**src/rtl/arashi_cache_if.sv**
```systemverilog
// arashi_cache_if: thread-side write bus plus memory-side drain outputs of
// arashi_cache.
//
// Handshake: thread i raises w_ena[i] with its word on slice i of w_data and
// holds both until the cycle in which w_ack[i] is high. The word is taken at
// the clock edge that closes that cycle. w_data slice i must not change while
// w_ena[i]=1 and unacked. On the memory side there is no back-pressure. Each
// cache_ready pulse announces one word, and that word appears on cache2mem in
// the following cycle.
//
// Signals:
//   w_ena       thread -> cache  per-thread write request
//   w_data      thread -> cache  per-thread word, slice i = [(i+1)*DW-1 : i*DW]
//   w_ack       cache  -> thread one-hot grant, combinational
//   drain_en    ctrl   -> cache  allow the FIFO to drain
//   cache_ready cache  -> mem    one-cycle strobe per word
//   cache2mem   cache  -> mem    word, one cycle after its strobe
//   count       cache  -> ctrl   FIFO occupancy 0..DEPTH
//   full        cache  -> ctrl   count == DEPTH
interface arashi_cache_if #(
  parameter int DATA_WIDTH       = 32,
  parameter int THREAD_NUM_WIDTH = 2,
  parameter int DEPTH_WIDTH      = 3
);
  localparam int THREAD_NUM = 1 << THREAD_NUM_WIDTH;

  logic [THREAD_NUM-1:0]            w_ena;
  logic [DATA_WIDTH*THREAD_NUM-1:0] w_data;
  logic [THREAD_NUM-1:0]            w_ack;
  logic                             drain_en;
  logic                             cache_ready;
  logic [DATA_WIDTH-1:0]            cache2mem;
  logic [DEPTH_WIDTH:0]             count;
  logic                             full;

  modport master (
    output w_ena, w_data, drain_en,
    input  w_ack, cache_ready, cache2mem, count, full
  );

  modport slave (
    input  w_ena, w_data, drain_en,
    output w_ack, cache_ready, cache2mem, count, full
  );
endinterface

```
**src/rtl/arashi_cache.sv**
```systemverilog
// arashi_cache: upstream write collector for arashi_mem.
//
// A round-robin arbiter admits at most one thread word per cycle into a
// DEPTH-entry FIFO. The FIFO drains one word per cycle while drain_en=1.
// Each popped word produces a registered one-cycle cache_ready strobe. The
// word itself follows on cache2mem one cycle later. cache2mem holds its value
// until the next word replaces it.
//
// Ports:
//   clk   input  clock, all logic on posedge
//   rstn  input  asynchronous active-low reset
//   bus   arashi_cache_if.slave, carrying w_ena/w_data/w_ack, drain_en,
//         cache_ready/cache2mem, count and full
module arashi_cache #(
  parameter int DATA_WIDTH       = 32,
  parameter int THREAD_NUM_WIDTH = 2,
  parameter int DEPTH_WIDTH      = 3
) (
  input logic           clk,
  input logic           rstn,
  arashi_cache_if.slave bus
);
  localparam int THREAD_NUM = 1 << THREAD_NUM_WIDTH;
  localparam int DEPTH      = 1 << DEPTH_WIDTH;
  localparam logic [DEPTH_WIDTH:0] FULL_CNT = (DEPTH_WIDTH+1)'(DEPTH);

  logic [DATA_WIDTH-1:0]       mem_q [DEPTH];
  logic [DEPTH_WIDTH-1:0]      wr_ptr_q, wr_ptr_d;
  logic [DEPTH_WIDTH-1:0]      rd_ptr_q, rd_ptr_d;
  logic [DEPTH_WIDTH:0]        count_q, count_d;
  logic [THREAD_NUM_WIDTH-1:0] rr_ptr_q, rr_ptr_d;   // first thread searched
  logic                        ready_q, ready_d;
  logic [DATA_WIDTH-1:0]       stage_q, stage_d;     // popped word awaiting output
  logic [DATA_WIDTH-1:0]       c2m_q, c2m_d;

  logic                        full;
  logic                        grant_vld;
  logic [THREAD_NUM_WIDTH-1:0] grant_idx;
  logic [THREAD_NUM_WIDTH-1:0] cand;
  logic                        push;
  logic                        pop;
  logic [THREAD_NUM-1:0]       ack;
  logic [DATA_WIDTH-1:0]       push_data;

  // Full is taken from the current count only. A pop in the same cycle does
  // not open a slot for a push.
  assign full = (count_q == FULL_CNT);

  // Round-robin search beginning at rr_ptr_q. The index wraps on its own
  // because THREAD_NUM is a power of two.
  always_comb begin
    grant_vld = 1'b0;
    grant_idx = '0;
    cand      = '0;
    for (int k = 0; k < THREAD_NUM; k++) begin
      cand = rr_ptr_q + THREAD_NUM_WIDTH'(k);
      if (!grant_vld && bus.w_ena[cand]) begin
        grant_vld = 1'b1;
        grant_idx = cand;
      end
    end
  end

  // rstn gates the grant so that w_ack stays low throughout reset.
  assign push      = grant_vld && !full && rstn;
  assign pop       = bus.drain_en && (count_q != '0);
  assign push_data = bus.w_data[int'(grant_idx)*DATA_WIDTH +: DATA_WIDTH];

  always_comb begin
    ack            = '0;
    ack[grant_idx] = push;
  end

  always_comb begin
    wr_ptr_d = wr_ptr_q + DEPTH_WIDTH'(push);
    rd_ptr_d = rd_ptr_q + DEPTH_WIDTH'(pop);
    count_d  = count_q;
    case ({push, pop})
      2'b10:   count_d = count_q + 1'b1;
      2'b01:   count_d = count_q - 1'b1;
      default: count_d = count_q;
    endcase
    rr_ptr_d = push ? (grant_idx + THREAD_NUM_WIDTH'(1)) : rr_ptr_q;
    ready_d  = pop;
    stage_d  = pop ? mem_q[rd_ptr_q] : stage_q;
    // The word follows its strobe by one cycle and is then held.
    c2m_d    = ready_q ? stage_q : c2m_q;
  end

  always_ff @(posedge clk or negedge rstn) begin
    if (!rstn) begin
      wr_ptr_q <= '0;
      rd_ptr_q <= '0;
      count_q  <= '0;
      rr_ptr_q <= '0;
      ready_q  <= 1'b0;
      stage_q  <= '0;
      c2m_q    <= '0;
    end else begin
      wr_ptr_q <= wr_ptr_d;
      rd_ptr_q <= rd_ptr_d;
      count_q  <= count_d;
      rr_ptr_q <= rr_ptr_d;
      ready_q  <= ready_d;
      stage_q  <= stage_d;
      c2m_q    <= c2m_d;
    end
  end

  // The storage array needs no reset. Reset clears count, so stale entries
  // can never be read.
  always_ff @(posedge clk) begin
    if (push) begin
      mem_q[wr_ptr_q] <= push_data;
    end
  end

  assign bus.w_ack       = ack;
  assign bus.cache_ready = ready_q;
  assign bus.cache2mem   = c2m_q;
  assign bus.count       = count_q;
  assign bus.full        = full;
endmodule

```
**src/flat_wrapper.sv**
```systemverilog
// flat-port wrapper written by rule: the top's interface ports become plain ports
module arashi_cache_flat 
#(
  parameter int DATA_WIDTH       = 32,
  parameter int THREAD_NUM_WIDTH = 2,
  parameter int DEPTH_WIDTH      = 3
)
  (clk, rstn, bus_w_ena, bus_w_data, bus_drain_en, bus_w_ack, bus_cache_ready, bus_cache2mem, bus_count, bus_full);
  arashi_cache_if #(.DATA_WIDTH(DATA_WIDTH), .THREAD_NUM_WIDTH(THREAD_NUM_WIDTH), .DEPTH_WIDTH(DEPTH_WIDTH)) bus_i ();
  input logic clk;
  input logic rstn;
  input wire logic [$bits(bus_i.w_ena)-1:0] bus_w_ena;
  input wire logic [$bits(bus_i.w_data)-1:0] bus_w_data;
  input wire logic [$bits(bus_i.drain_en)-1:0] bus_drain_en;
  output wire logic [$bits(bus_i.w_ack)-1:0] bus_w_ack;
  output wire logic [$bits(bus_i.cache_ready)-1:0] bus_cache_ready;
  output wire logic [$bits(bus_i.cache2mem)-1:0] bus_cache2mem;
  output wire logic [$bits(bus_i.count)-1:0] bus_count;
  output wire logic [$bits(bus_i.full)-1:0] bus_full;
  assign bus_i.w_ena = bus_w_ena;
  assign bus_i.w_data = bus_w_data;
  assign bus_i.drain_en = bus_drain_en;
  assign bus_w_ack = bus_i.w_ack;
  assign bus_cache_ready = bus_i.cache_ready;
  assign bus_cache2mem = bus_i.cache2mem;
  assign bus_count = bus_i.count;
  assign bus_full = bus_i.full;
  arashi_cache #(.DATA_WIDTH(DATA_WIDTH), .THREAD_NUM_WIDTH(THREAD_NUM_WIDTH), .DEPTH_WIDTH(DEPTH_WIDTH)) u_core (.clk(clk), .rstn(rstn), .bus(bus_i));
endmodule
```
**config.mk**
```make
export PLATFORM = ihp-sg13g2
export DESIGN_NAME = arashi_cache_flat
export DESIGN_NICKNAME = d
export VERILOG_FILES = /design/src/rtl/arashi_cache_if.sv /design/src/rtl/arashi_cache.sv /design/src/flat_wrapper.sv
export SDC_FILE = /design/constraint.sdc
export NUM_CORES = 1
export LEC_CHECK = 0
export BUFFER_PORTS_ARGS = -buffer_cell sg13g2_buf_1
export CAP_MARGIN = 10
export CORE_MARGIN = 20
export CORE_UTILIZATION = 45
export CTS_CLUSTER_SIZE = 4
export DETAILED_ROUTE_END_ITERATION = 10
export PLACE_DENSITY = 0.74
export SLEW_MARGIN = 15
export SYNTH_ARGS = -nofsm -noshare
export SYNTH_HDL_FRONTEND = slang
export SYNTH_SLANG_ARGS = --single-unit
```
**constraint.sdc**
```tcl
create_clock -name clk -period 1.3 [get_ports clk]
set_input_delay 0.195 -clock clk [delete_from_list [all_inputs] [get_ports clk]]
set_output_delay 0.195 -clock clk [all_outputs]
set_load 0.02 [all_outputs]
```
# After elaboration in Yosys (flattened, before gate mapping)
# Memories as Yosys holds them, arrays and structs flattened. A register that Yosys moved wholly into a read port is not among the register bits.
# Index checks and enable logic that the tools add are counted.
dict set report totals {
  out_inout_bits 42
  latch_bits 0
  inputBits 135
  word_cells 61
  mem_bits_rw 256
  register_bits 45
  n_memories 1
  rom_bits 0
}
# memory depth width read_ports rd_clocked_by_memory_dff wr line_no
set memory_table {}
lappend memory_table {u_core.mem_q 8 32 1 1 1 arashi_cache.sv:27} ;# logic [DATA_WIDTH-1:0] mem_q [DEPTH];
dict set report op_classes {
  addsub 8
  reduce_logical 14
  n_shift 1
  eq_ne 3
  mul 0
  n_lt_le_gt_ge 6
  n_bitwise 1
  div 0
  mux 21
}
# operator n
set op_table {}
lappend op_table {{$shiftx A128 B8 Y32} 1}
lappend op_table {{$lt A2 B3 Y1 const B} 5}
lappend op_table {{$mux W1} 11}
lappend op_table {{$bmux W1 S2} 4}
lappend op_table {{$mux W2} 4}
lappend op_table {{$pmux W4 S2} 1}
lappend op_table {{$logic_and A1 B1 Y1} 7}
lappend op_table {{$add A3 B1 Y3} 2}
lappend op_table {{$logic_not A1 Y1} 5}
lappend op_table {{$add A2 B1 Y2 const B} 2}
lappend op_table {{$add A2 B2 Y2 const B} 2}
lappend op_table {{$add A4 B1 Y4 const B} 1}
lappend op_table {{$and A4 B4 Y4} 1}
lappend op_table {{$eq A4 B4 Y1 const B} 1}
lappend op_table {{$reduce_bool A4 Y1} 1}
lappend op_table {{$sub A4 B1 Y4 const B} 1}
lappend op_table {{$demux W1 S2} 1}
lappend op_table {{$eq A2 B1 Y1 const B} 1}
lappend op_table {{$eq A2 B2 Y1 const B} 1}
lappend op_table {{$ge A2 B1 Y1 const B} 1}
lappend op_table {{$reduce_bool A2 Y1} 1}

# Logic depth before layout (Yosys ltp)
# Gate-level depths: netlist of run 1.
dict set report logic_depth {
  ltp_word 17
  mapped_depth 11
}

# Least setup slack after synthesis of run 1
# No wires, ideal clock.
dict set report synth_timing {
  path_kind {reg-to-reg}
  from {register u_core.rr_ptr_q[1]}
  to {memory u_core.mem_q[5][15]}
  t_required_ns 1.178
  path_slack_ns -0.076
  t_arrival_ns 1.254
  path_stages_with_launch 11
  setup_ns 0.122
  path_cell_list {dfrbpq_1 > buf_8 > nor2b_1 > a221oi_1 > buf_4 > buf_16 > buf_8 > mux2_1 > mux2_2 > buf_8 > mux2_1}
}
dict set report synth_via {
  elab_chain_len 16
  word_cells_on_any_way 30
  cone_classes {add/sub: 3; shift: 1; mux: 18; reduce/logical: 8}
}
# element line_no
set synth_rtl {}
lappend synth_rtl {{start: declaration} arashi_cache.sv:31} ;# logic [THREAD_NUM_WIDTH-1:0] rr_ptr_q, rr_ptr_d;
lappend synth_rtl {{start signal: assignment} arashi_cache.sv:103} ;# rr_ptr_q <= rr_ptr_d;
lappend synth_rtl {{branches (longest 16 deep; another with $add A2 B1 Y2)} n/a}
lappend synth_rtl {{end: declaration} arashi_cache.sv:27}
# Parallel ways; which one is timed is not known. The select of a mux whose other input is x is not followed.

# Final worst setup path of run 1
dict set report layout_timing {
  from {register u_core.rr_ptr_q[0]}
  to {output port bus_w_ack[1]}
}
dict set report layout_via {
  elab_chain_len 17
  word_cells_on_any_way 33
  cone_classes {add/sub: 3; order compare: 2; mux: 18; bitwise: 1; reduce/logical: 9}
}
# element line_no
set layout_rtl {}
lappend layout_rtl {{branches (longest 16 deep; another with $lt A2 B3 Y1)} n/a}
lappend layout_rtl {{$and A4 B4 Y4 (no source line) *} n/a}
lappend layout_rtl {{end: declaration} flat_wrapper.sv:15} ;# output wire logic [$bits(bus_i.w_ack)-1:0] bus_w_ack;
# Mark *: on every way between the ends. The select of a mux whose other input is x is not followed.

==> flow_metrics.env, run 1 <==
export IMPL_result_of_the_run="finished with violations"
export IMPL_violations="max-fanout violations, negative setup slack"
export IMPL_clk_root_buffer_cell="sg13g2_buf_8"
export IMPL_cts_path_max_buffers=3
export IMPL_clock_tree_sinks=333
export IMPL_fin_util=0.597
export IMPL_synth_main_ff_cell="sg13g2_dfrbpq_1"
export IMPL_hp_start="bus_drain_en"
export IMPL_synth_cell_types=32
export IMPL_fp_dieH_um=296
export IMPL_syn2layout_area_growth_pct=31.2
export IMPL_initial_core_util=0.455
export IMPL_gr_total_overflow=0
export IMPL_number_of_drc_markers_in_iteration_0=313
export IMPL_netlist_top_cell_by_area="sg13g2_dfrbpq_1"
export IMPL_route_vias_total=9715
export IMPL_report_power_total_mw=53.8
export IMPL_fillCellCount=2941
export IMPL_powerDensity_nw_per_um2=1390
export IMPL_worst_hold_path_stage_count=4
export IMPL_clk_insertion_delay_late_ps=400
export IMPL_clock_tree_from_tritoncts="built"
export IMPL_port_buffers=176
export IMPL_postLayoutCellArea_sq_um=38700
export IMPL_worst_setup_path_end_kind="output port"
export IMPL_critPathArrivalTime_ps=1480
export IMPL_tritoncts_num_buffers=101
export IMPL_htree_levels=4
export IMPL_placementRows=67
export IMPL_num_tap_cells=0
export IMPL_synth_ff_latch_count=333
export IMPL_yosys_warnings=1
export IMPL_crit_path_max_fanout=4
export IMPL_worst_hold_path_type="in -> reg"
export IMPL_final_critical_path_setup_slack_ps=-379
export IMPL_switching_share=0.216
export IMPL_final_layout_size_suffix_gt1_frac=0.162
export IMPL_ir_drop_uv=18900
export IMPL_routed_wl_um=52300
export IMPL_residual_drc=0
export IMPL_clk_transition_reported_paths_ps=20
export IMPL_synth_most_common_cell="sg13g2_mux2_1"
export IMPL_net_sw_power_mw=11.6
export IMPL_fanout_violations=1
export IMPL_drt_pass1_iter_count=4
export IMPL_gp_congestion=0.603
export IMPL_critical_path_startpoint_type="flip-flop"
export IMPL_timing_final_max_slew_violations=0
export IMPL_regToRegStartpoint="u_core.rr_ptr_q[0]"
export IMPL_rsz0062_at_grt="yes"
export IMPL_number_of_antenna_violations_at_the_first_check_in_global_routing=0
export IMPL_hpwlAfterDp_um=39100
export IMPL_seqPwrFrac=0.424
export IMPL_comb_power_share=0.264
export IMPL_drtAntennaViolNets=0
export IMPL_floorplan_die_width_um=296
export IMPL_worst_endpoint_required_ps=1110
export IMPL_post_route_period_util=1.29
export IMPL_synthDominantCellAreaShare=0.553
export IMPL_grt_pass1_wl_um=79800
export IMPL_syn_mean_instance_area_sq_um=26.9
export IMPL_slew_limit_headroom=0.902
export IMPL_finalSetupViolCount=261
export IMPL_grtUsageTotal=0.0778
export IMPL_grt_max_degree=17
export IMPL_crit_start="u_core.rr_ptr_q[0]"
export IMPL_core_region_area_sq_um=64800
export IMPL_max_cap_violations=0
export IMPL_worst_pin_slew_ps=246
export IMPL_intPower_mw=42.2
export IMPL_finalHoldViolCount=0
export IMPL_via_count_of_the_first_global_routing_pass=11000
export IMPL_synth_cells=1097
export IMPL_n_antenna_cell=0
export IMPL_wl_per_cell_um=30.6
export IMPL_final_setup_skew_ps=4.73
export IMPL_final_net_count=1831
export IMPL_post_synth_instance_area_sq_um=29500
export IMPL_synth_cells_most_frequent="sg13g2_mux2_1 (355), sg13g2_dfrbpq_1 (333), sg13g2_a21oi_1 (69)"
export IMPL_floorplan_die_area_sq_um=87700
export IMPL_cts_hold_buffers_added=0
export IMPL_synth_yosys_seq_area_share=0.553
export IMPL_share_clk_of_total_power=0.312
export IMPL_final_min_clock_period_ps=1680
export IMPL_timing_reg2reg_worst_path_depth=10
export IMPL_static_leakage_power_nw=2030
export IMPL_postPlaceCellArea_sq_um=33100
export IMPL_leading_post_synthesis_cells_by_cell_area="sg13g2_dfrbpq_1 (55%), sg13g2_mux2_1 (22%), sg13g2_mux4_1 (8.3%), sg13g2_buf_8 (4.2%), sg13g2_a21oi_1 (2.1%)"
export IMPL_max_freq_mhz=596
export IMPL_vias_per_cell=5.67
export IMPL_floorplan_io_pins=177
export IMPL_timing_setup_critical_path_class="reg -> out"
-- placed cells by master (no fill, tap or decap), drive strengths merged --
| cell type | instances |
|---|---|
| and2 | 2 |
| a21oi | 69 |
| mux4 | 64 |
| nand2 | 12 |
| dfrbpq | 333 |
| or2 | 3 |
| xor2 | 2 |
| inv | 7 |
| and3 | 3 |
| nor2b | 36 |
| buf | 470 |
| xnor2 | 8 |
| nand4 | 2 |
| o21ai | 8 |
| mux2 | 384 |
| nor2 | 40 |
| nand3 | 2 |
| nand2b | 5 |
| a221oi | 1 |
| tiehi | 256 |
| nor3 | 5 |
-- routing by layer --
metal	track usage	routed length [um]	vias to the layer above
Metal5	0	2	-
Metal4	0.000681	447	2
Metal2	0.172	25700	4372
Metal1	-	-	5274
Metal3	0.141	26200	67
-- worst max-delay path, stage by stage (launching register included) --
cell	delay [ps]
sg13g2_dfrbpq_2	200
sg13g2_buf_8	90
sg13g2_inv_8	20
sg13g2_o21ai_1	110
sg13g2_nand2b_1	80
sg13g2_o21ai_1	150
sg13g2_buf_4	140
sg13g2_buf_8	70
sg13g2_and3_1	130
sg13g2_buf_8	90
-- area by class of cell --
type,count,area (sq um),share of cell area
Clock inverter,2,12.7,0.000328
Sequential cell,333,16300,0.422
Clock buffer,117,5130,0.133
Multi-Input combinational cell,646,11300,0.292
Tie cell,256,1860,0.0480
Inverter,5,41.7,0.00108
Timing Repair Buffer,353,4020,0.104
-- power groups by stage --
stage               logic, mW  registers [mW]  clock network, mW
finish                   14.2            22.8               16.8
global route             15.3            23.3               17.3
CTS                      14.2            22.9               16.9
detailed placement       13.8            22.9                  0
global placement         13.5            22.8                  0
floorplan                10.7            22.5                  0
-- flip-flops by register name, indices dropped and copies added (netlist names) --
register                count
u_core.rr_ptr_q             2
u_core.bus.cache2mem       32
u_core.rd_ptr_q             3
u_core.bus.cache_ready      1
u_core.wr_ptr_q             3
u_core.mem_q              256
u_core.stage_q             32
u_core.bus.count            4
-- cell families after synthesis --
family	Yosys count	share of synthesized area
XOR/XNOR	10	0.00492
flip-flops	333	0.553
other	1	0.000246
buffers and inverters	117	0.0643
AND/OR/NAND/NOR	110	0.0330
AO/OA/AOI/OAI	78	0.0242
multiplexers	448	0.321
-- final timing paths --
path                                            end  slack [ps]
worst max-delay path                   bus_w_ack[1]        -380
worst min-delay path            u_core.bus.count[3]          70
worst max register to register   u_core.mem_q[5][1]        -360
worst min register to register   u_core.stage_q[25]         300
max in group asynchronous        u_core.stage_q[26]         380
min in group asynchronous        u_core.rr_ptr_q[1]         250
-- metrics by stage --
stage | hold slack [ps] | cells | TNS, ps | setup WS, ps
after global routing | 63.6 | 1712 | -85450 | -503
after detailed placement | 295 | 1587 | -73210 | -325
after CTS | 32.6 | 1712 | -49760 | -344
after global placement | 293 | 1587 | -73560 | -322
final | 72.6 | 1712 | -58220 | -379
after floorplan | 281 | 1352 | -10460 | -59.8
-- timing repair --
| action | 4_1_cts | 5_1_grt |
|---|---|---|
| resized for setup | 35 | 16 |
| pin swaps | 6 | 3 |
| setup buffers | 14 | 2 |
| hold endpoints to repair | 0 | 0 |
| endpoints found under the setup margin | 261 | 264 |
Power figures use the tool's default switching activity.
==> run 2: changes to the inputs <==
- CTS_BUF_LIST: default -> sg13g2_buf_8
==> run 2 against run 1 <==
The run still ends with max-fanout violations, negative setup slack unresolved. Critical path depth did not move. Setup slack improved by 47 ps. Cell count rose by 0.53%. Clock-buffer cell count fell by 4. Critical path type unchanged. Largest power group unchanged. Highest routed layer is now Metal4.
==> flow_metrics.env, run 2 (synthesized netlist as in run 1, its figures left out) <==
export IMPL_intPower_mw=36.1
export IMPL_routed_wl_um=51900
export IMPL_via_count_of_the_first_global_routing_pass=11000
export IMPL_regToRegStartpoint="u_core.rr_ptr_q[1]"
export IMPL_number_of_antenna_violations_at_the_first_check_in_global_routing=0
export IMPL_comb_power_share=0.307
export IMPL_worst_pin_slew_ps=253
export IMPL_powerDensity_nw_per_um2=1280
export IMPL_leading_cell_type_in_the_layout_fill_and_taps_excluded="sg13g2_mux2_1"
export IMPL_violations="max-fanout violations, negative setup slack"
export IMPL_result_of_the_run="finished with violations"
export IMPL_timing_hold_ws_ps=140
export IMPL_grt_pass1_wl_um=79100
export IMPL_residual_drc=0
export IMPL_gr_usage_metal2=0.170
export IMPL_switching_share=0.226
export IMPL_gp_congestion=0.603
export IMPL_timing_reg2reg_worst_path_depth=10
export IMPL_hp_start="bus_drain_en"
export IMPL_worst_hold_path_stage_count=4
export IMPL_worst_endpoint_required_ps=1110
export IMPL_critPathArrivalTime_ps=1440
export IMPL_final_layout_size_suffix_gt1_frac=0.165
export IMPL_finalSetupViolCount=261
export IMPL_syn2layout_area_growth_pct=23.7
export IMPL_clock_tree_sinks=333
export IMPL_number_of_drc_markers_in_iteration_0=309
export IMPL_gr_usage_metal4=0.000146
export IMPL_drt_pass1_iter_count=4
export IMPL_static_leakage_power_nw=2090
export IMPL_crit_top_cell="sg13g2_buf_8"
export IMPL_cts_hold_buffers_added=0
export IMPL_n_antenna_cell=0
export IMPL_timing_final_max_slew_violations=0
export IMPL_critical_path_startpoint_type="flip-flop"
export IMPL_crit_start="u_core.rr_ptr_q[0]"
export IMPL_floorplan_io_pins=177
export IMPL_initial_core_util=0.455
export IMPL_worst_setup_path_end_kind="output port"
export IMPL_grtUsageTotal=0.0768
export IMPL_placementRows=67
export IMPL_final_critical_path_setup_slack_ps=-332
export IMPL_clock_tree_from_tritoncts="built"
export IMPL_worst_setup_endpoint="bus_w_ack[1]"
export IMPL_clk_root_buffer_cell="sg13g2_buf_8"
export IMPL_seqPwrFrac=0.488
export IMPL_drtAntennaViolNets=0
export IMPL_share_clk_of_total_power=0.204
export IMPL_htree_levels=4
export IMPL_cells_along_the_critical_path="buf_8 > inv_8 > o21ai_1 > nand2b_1 > o21ai_1 > buf_4 > buf_8 > and3_1 > buf_8"
export IMPL_slew_limit_headroom=0.899
export IMPL_crit_path_top_delay_cell="sg13g2_dfrbpq_2"
export IMPL_reg2reg_slack_ps=-320
export IMPL_route_vias_total=9697
export IMPL_fillCellCount=3159
export IMPL_floorplan_die_area_sq_um=87700
export IMPL_final_setup_skew_ps=11.4
export IMPL_crit_path_max_fanout=4
export IMPL_grt_util_metal3=0.139
export IMPL_grt_busiest_layer="Metal2"
export IMPL_num_tap_cells=0
export IMPL_floorplan_die_width_um=296
export IMPL_final_net_count=1840
export IMPL_tritoncts_num_buffers=101
export IMPL_cts_path_max_buffers=3
export IMPL_flip_flop_count_of_the_largest_register_all_copies_and_words_added=256
export IMPL_fanout_violations=1
export IMPL_final_min_clock_period_ps=1630
export IMPL_critPathMaxStageDelay_ps=210
export IMPL_max_freq_mhz=613
export IMPL_wl_per_cell_um=30.1
export IMPL_vias_per_cell=5.63
export IMPL_max_cap_violations=0
export IMPL_worst_hold_path_type="in -> reg"
export IMPL_post_route_period_util=1.26
export IMPL_gr_total_overflow=0
export IMPL_clk_insertion_delay_late_ps=340
export IMPL_core_region_area_sq_um=64800
export IMPL_report_power_total_mw=46.6
export IMPL_ir_drop_uv=15700
export IMPL_fp_dieH_um=296
export IMPL_port_buffers=176
export IMPL_clk_transition_reported_paths_ps=20
export IMPL_rsz0062_at_grt="yes"
export IMPL_layout_cells_most_common_list="sg13g2_mux2_1 (354), sg13g2_dfrbpq_1 (329), sg13g2_tiehi (256)"
export IMPL_timing_setup_critical_path_class="reg -> out"
export IMPL_hpwlAfterDp_um=39100
export IMPL_net_sw_power_mw=10.5
export IMPL_finalHoldViolCount=0
export IMPL_top_register="u_core.mem_q"
export IMPL_crit_reg2reg_capture="u_core.mem_q[7][5]"
export IMPL_grt_max_degree=17
-- run 2: cell count changes in the layout (fill, tap and decap cells not counted), moves of 2 or more --
cell / previous run / this run
sg13g2_buf_8: 49 / 165
sg13g2_buf_16: 126 / 16
sg13g2_inv_1: 4 / 8
sg13g2_buf_1: 248 / 246
-- run 2: through the flow --
stage                     TNS, ps  std cells  instance area (sq um)   util  worst slack, ps
final                      -68420       1721                  36500  0.563             -332
after global routing       -88700       1721                  36500  0.563             -434
after CTS                  -52470       1719                  36400  0.562             -278
after detailed placement   -73210       1587                  33100  0.511             -325
after global placement     -73560       1587                  33100  0.511             -322
after floorplan            -10460       1352                  31400      -            -59.8
-- run 2: worst min-delay path by stage --
stage                                     end  slack [ps]
final                     u_core.bus.count[3]         140
after global routing      u_core.bus.count[3]         130
after CTS                 u_core.bus.count[3]         100
after detailed placement   u_core.stage_q[30]         290
after global placement     u_core.stage_q[11]         290
after floorplan             u_core.stage_q[0]         280
-- run 2: final cells by class --
type,instances,area [sq um],area share
sequential,333,16300,0.447
clock inverter,6,34.5,0.000945
clock buffer,113,2670,0.0730
inverter,5,52.6,0.00144
timing repair buffer,362,4240,0.116
multi-input combinational,646,11300,0.310
tie,256,1860,0.0509
-- run 2: layer usage --
metal | share of wire | wire (um)
Metal5 | 0 | 0
Metal4 | 0.0084 | 435
Metal3 | 0.50 | 26000
Metal2 | 0.49 | 25400
-- run 2: worst max-delay path, delay by kind of cell (launching register included) --
| kind | cells | cell delay [ps] |
|---|---|---|
| buffers and inverters | 5 | 410 |
| AO/OA/AOI/OAI | 2 | 250 |
| AND/OR/NAND/NOR | 2 | 220 |
| flip-flops | 1 | 210 |
-- run 2: what timing repair did --
action / CTS / global route
endpoints found under the setup margin: 261 / 263
hold endpoints to repair: 0 / 0
gates cloned: 0 / 0
pin swaps: 5 / 5
gates resized for setup: 56 / 17
setup buffers: 18 / 6
-- run 2: power by group through the flow --
stage | Clock [mW] | Combinational (mW) | Sequential (mW)
final | 9.53 | 14.3 | 22.8
after floorplan | 0 | 10.7 | 22.5
after global placement | 0 | 13.5 | 22.8
after CTS | 9.61 | 14.4 | 22.8
after detailed placement | 0 | 13.8 | 22.9
after global routing | 10.1 | 15.5 | 23.2
==> run 3: changes to the inputs <==
- ABC_AREA: default -> 1
- BUFFER_PORTS_ARGS: -buffer_cell sg13g2_buf_1 -> -buffer_cell sg13g2_buf_4
- PLACE_DENSITY: 0.74 -> 0.73
==> run 3 against run 2 <==
Sequential share of layout area shrank 7.0 points. Synthesized area up 7.1%. Clock skew grew 0.62 ps. Cell count is 61% higher. Global-route usage increased by 1.7 points. Hold slack better by 81 ps. First-iteration DRC count is 92% higher. Routed wire length grew 31%. Non-clock buffer count rose by 235. The run still ends with max-fanout violations, negative setup slack unresolved. Cell area is 18% higher. Die area increased by 6.2%. Flip-flop and latch count unchanged.
==> flow_metrics.env, run 3 <==
export IMPL_result_of_the_run="finished with violations"
export IMPL_violations="max-fanout violations, negative setup slack"
export IMPL_clk_transition_reported_paths_ps=20
export IMPL_number_of_drc_markers_in_iteration_0=593
export IMPL_clk_insertion_delay_late_ps=350
export IMPL_syn2layout_area_growth_pct=36.7
export IMPL_rsz0062_at_grt="yes"
export IMPL_fanout_violations=1
export IMPL_worst_hold_path_type="in -> reg"
export IMPL_synth_cells=1951
export IMPL_layout_cells_most_common_list="sg13g2_dfrbpq_1 (331), sg13g2_nor2_1 (297), sg13g2_a21oi_2 (256), sg13g2_tiehi (256), sg13g2_buf_8 (237)"
export IMPL_crit_start="u_core.rr_ptr_q[0]"
export IMPL_top_register="u_core.mem_q"
export IMPL_number_of_antenna_violations_at_the_first_check_in_global_routing=0
export IMPL_crit_top_cell="sg13g2_nand2_2"
export IMPL_synth_most_common_cell="sg13g2_dfrbpq_1"
export IMPL_final_layout_size_suffix_gt1_frac=0.333
export IMPL_drtAntennaViolNets=0
export IMPL_grt_pass1_wl_um=105000
export IMPL_crit_path_top_delay_cell="sg13g2_dfrbpq_2"
export IMPL_crit_path_max_fanout=8
export IMPL_max_freq_mhz=554
export IMPL_post_synth_instance_area_sq_um=31600
export IMPL_place_worst_setup_slack_ps=-437
export IMPL_route_vias_total=15200
export IMPL_synthDominantCellAreaShare=0.516
export IMPL_synth_main_ff_cell="sg13g2_dfrbpq_1"
export IMPL_critPathMaxStageDelay_ps=210
export IMPL_via_count_of_the_first_global_routing_pass=15900
export IMPL_leading_post_synthesis_cells_by_cell_area="sg13g2_dfrbpq_1 (52%), sg13g2_a21oi_2 (12%), sg13g2_nor2_1 (7.0%), sg13g2_nand3_1 (5.7%), sg13g2_a21oi_1 (4.7%)"
export IMPL_cells_along_the_critical_path="buf_8 > inv_8 > nand2_2 > nand2_2 > nor2_2 > inv_2 > nor2_2 > nand2_2 > nand3_1 > nand2_2 > buf_8 > nor2_2 > buf_1 > buf_2 > buf_8 > buf_16 > buf_1 > nand2_2 > nand2_2 > nor2_2 > buf_8 > a21oi_2"
export IMPL_hp_start="bus_w_data[57]"
export IMPL_gr_total_overflow=0
export IMPL_core_region_area_sq_um=69000
export IMPL_slew_limit_headroom=0.892
export IMPL_final_setup_skew_ps=12.0
export IMPL_residual_drc=0
export IMPL_synth_cell_types=25
export IMPL_synth_ff_latch_count=333
export IMPL_clock_tree_sinks=333
export IMPL_hpwlAfterDp_um=52200
export IMPL_htree_levels=4
export IMPL_vias_per_cell=5.45
export IMPL_cts_hold_buffers_added=0
export IMPL_max_cap_violations=0
export IMPL_cts_path_max_buffers=3
export IMPL_initial_core_util=0.458
export IMPL_worst_pin_slew_ps=272
export IMPL_clock_tree_from_tritoncts="built"
export IMPL_synth_cells_most_frequent="sg13g2_dfrbpq_1 (333), sg13g2_nor2_1 (303), sg13g2_a21oi_2 (256)"
export IMPL_timing_setup_critical_path_class="reg -> reg"
export IMPL_synth_yosys_seq_area_share=0.516
export IMPL_critPathArrivalTime_ps=2020
export IMPL_leading_cell_type_in_the_layout_fill_and_taps_excluded="sg13g2_dfrbpq_1"
export IMPL_finalHoldViolCount=0
export IMPL_post_route_period_util=1.39
export IMPL_wl_per_cell_um=24.4
export IMPL_floorplan_die_area_sq_um=93100
export IMPL_tritoncts_num_buffers=101
export IMPL_floorplan_io_pins=177
export IMPL_flip_flop_count_of_the_largest_register_all_copies_and_words_added=256
export IMPL_grtUsageTotal=0.0941
export IMPL_regToRegStartpoint="u_core.rr_ptr_q[0]"
export IMPL_final_min_clock_period_ps=1800
export IMPL_timing_final_max_slew_violations=0
export IMPL_finalSetupViolCount=266
export IMPL_num_tap_cells=0
export IMPL_n_antenna_cell=0
export IMPL_drt_pass1_iter_count=4
export IMPL_floorplan_die_width_um=305
export IMPL_clk_root_buffer_cell="sg13g2_buf_8"
export IMPL_final_net_count=2893
export IMPL_fp_dieH_um=305
export IMPL_final_critical_path_setup_slack_ps=-505
export IMPL_port_buffers=176
export IMPL_worst_endpoint_required_ps=1520
export IMPL_gp_congestion=0.620
export IMPL_syn_mean_instance_area_sq_um=16.2
export IMPL_netlist_top_cell_by_area="sg13g2_dfrbpq_1"
export IMPL_grt_max_degree=17
export IMPL_worst_setup_path_end_kind="flip-flop"
export IMPL_critical_path_startpoint_type="flip-flop"
export IMPL_routed_wl_um=67700
export IMPL_placementRows=69
export IMPL_fin_util=0.626
export IMPL_yosys_warnings=1
run 3: changes by cell type after synthesis, moves of 42 or more:
| cell | change |
|---|---|
| sg13g2_o21ai_1 | +155 |
| sg13g2_inv_1 | +176 |
| sg13g2_nor2_1 | +265 |
| sg13g2_a21oi_1 | +96 |
| sg13g2_nand2_1 | +65 |
| sg13g2_nand3_1 | +195 |
| sg13g2_mux2_1 | -355 |
| sg13g2_a21oi_2 | +256 |
| sg13g2_buf_1 | +42 |
| sg13g2_mux4_1 | -64 |
| sg13g2_nand2_2 | +61 |
run 3: layer usage:
layer	global-route usage	vias to the layer above	wire, um
Metal1	-	8119	-
Metal2	0.205	6768	32300
Metal3	0.173	266	34100
Metal4	0.000183	0	1320
Metal5	0	-	0
run 3: stage by stage:
step | setup TNS [ps] | hold WS (ps) | std cells | instance area, sq um
floorplan | -34620 | 271 | 2206 | 33600
global placement | -85520 | 281 | 2602 | 39000
detailed placement | -96520 | 290 | 2603 | 39000
CTS | -97920 | 184 | 2763 | 42600
global route | -148500 | 181 | 2779 | 43200
finish | -116730 | 221 | 2779 | 43200
run 3: cell type report:
class | instances | area (sq um)
Clock buffer | 113 | 2670
Clock inverter | 11 | 61.7
Fill cell | 3434 | 25800
Inverter | 187 | 1060
Multi-Input combinational cell | 1282 | 12700
Sequential cell | 333 | 16300
Tie cell | 256 | 1860
Timing Repair Buffer | 597 | 8520
run 3: worst max-delay path, delay by kind of cell (launching register included):
kind | cells | cell delay, ps
buffers and inverters | 10 | 770
flip-flops | 1 | 210
AO/OA/AOI/OAI | 1 | 60
AND/OR/NAND/NOR | 11 | 650
run 3: cells by family after synthesis:
logic type      share of synthesized area
compound gates                      0.212
xor+xnor                          0.00413
buf+inv                            0.0856
flops                               0.516
other cells                      0.000230
simple gates                        0.182
run 3: final timing paths:
path | slack (ps) | endpoint | cells after the start
worst max-delay path | -500 | u_core.mem_q[6][27] | 22
worst min-delay path | 220 | u_core.mem_q[2][25] | 6
worst max register to register | -500 | u_core.mem_q[6][27] | 22
worst min register to register | 290 | u_core.bus.cache2mem[12] | 2
max in group asynchronous | 200 | u_core.bus.cache2mem[5] | 6
min in group asynchronous | 320 | u_core.bus.count[3] | 2
run 3: what timing repair did:
action | 4_1_cts | 5_1_grt
setup buffers | 36 | 18
pin swaps | 40 | 36
setup endpoints to repair | 268 | 294
gates resized for setup | 32 | 58
Power of run 3 is left out: the tool's default activity adds up to more than one toggle a clock period on the data nets, which glitch-free logic cannot reach.
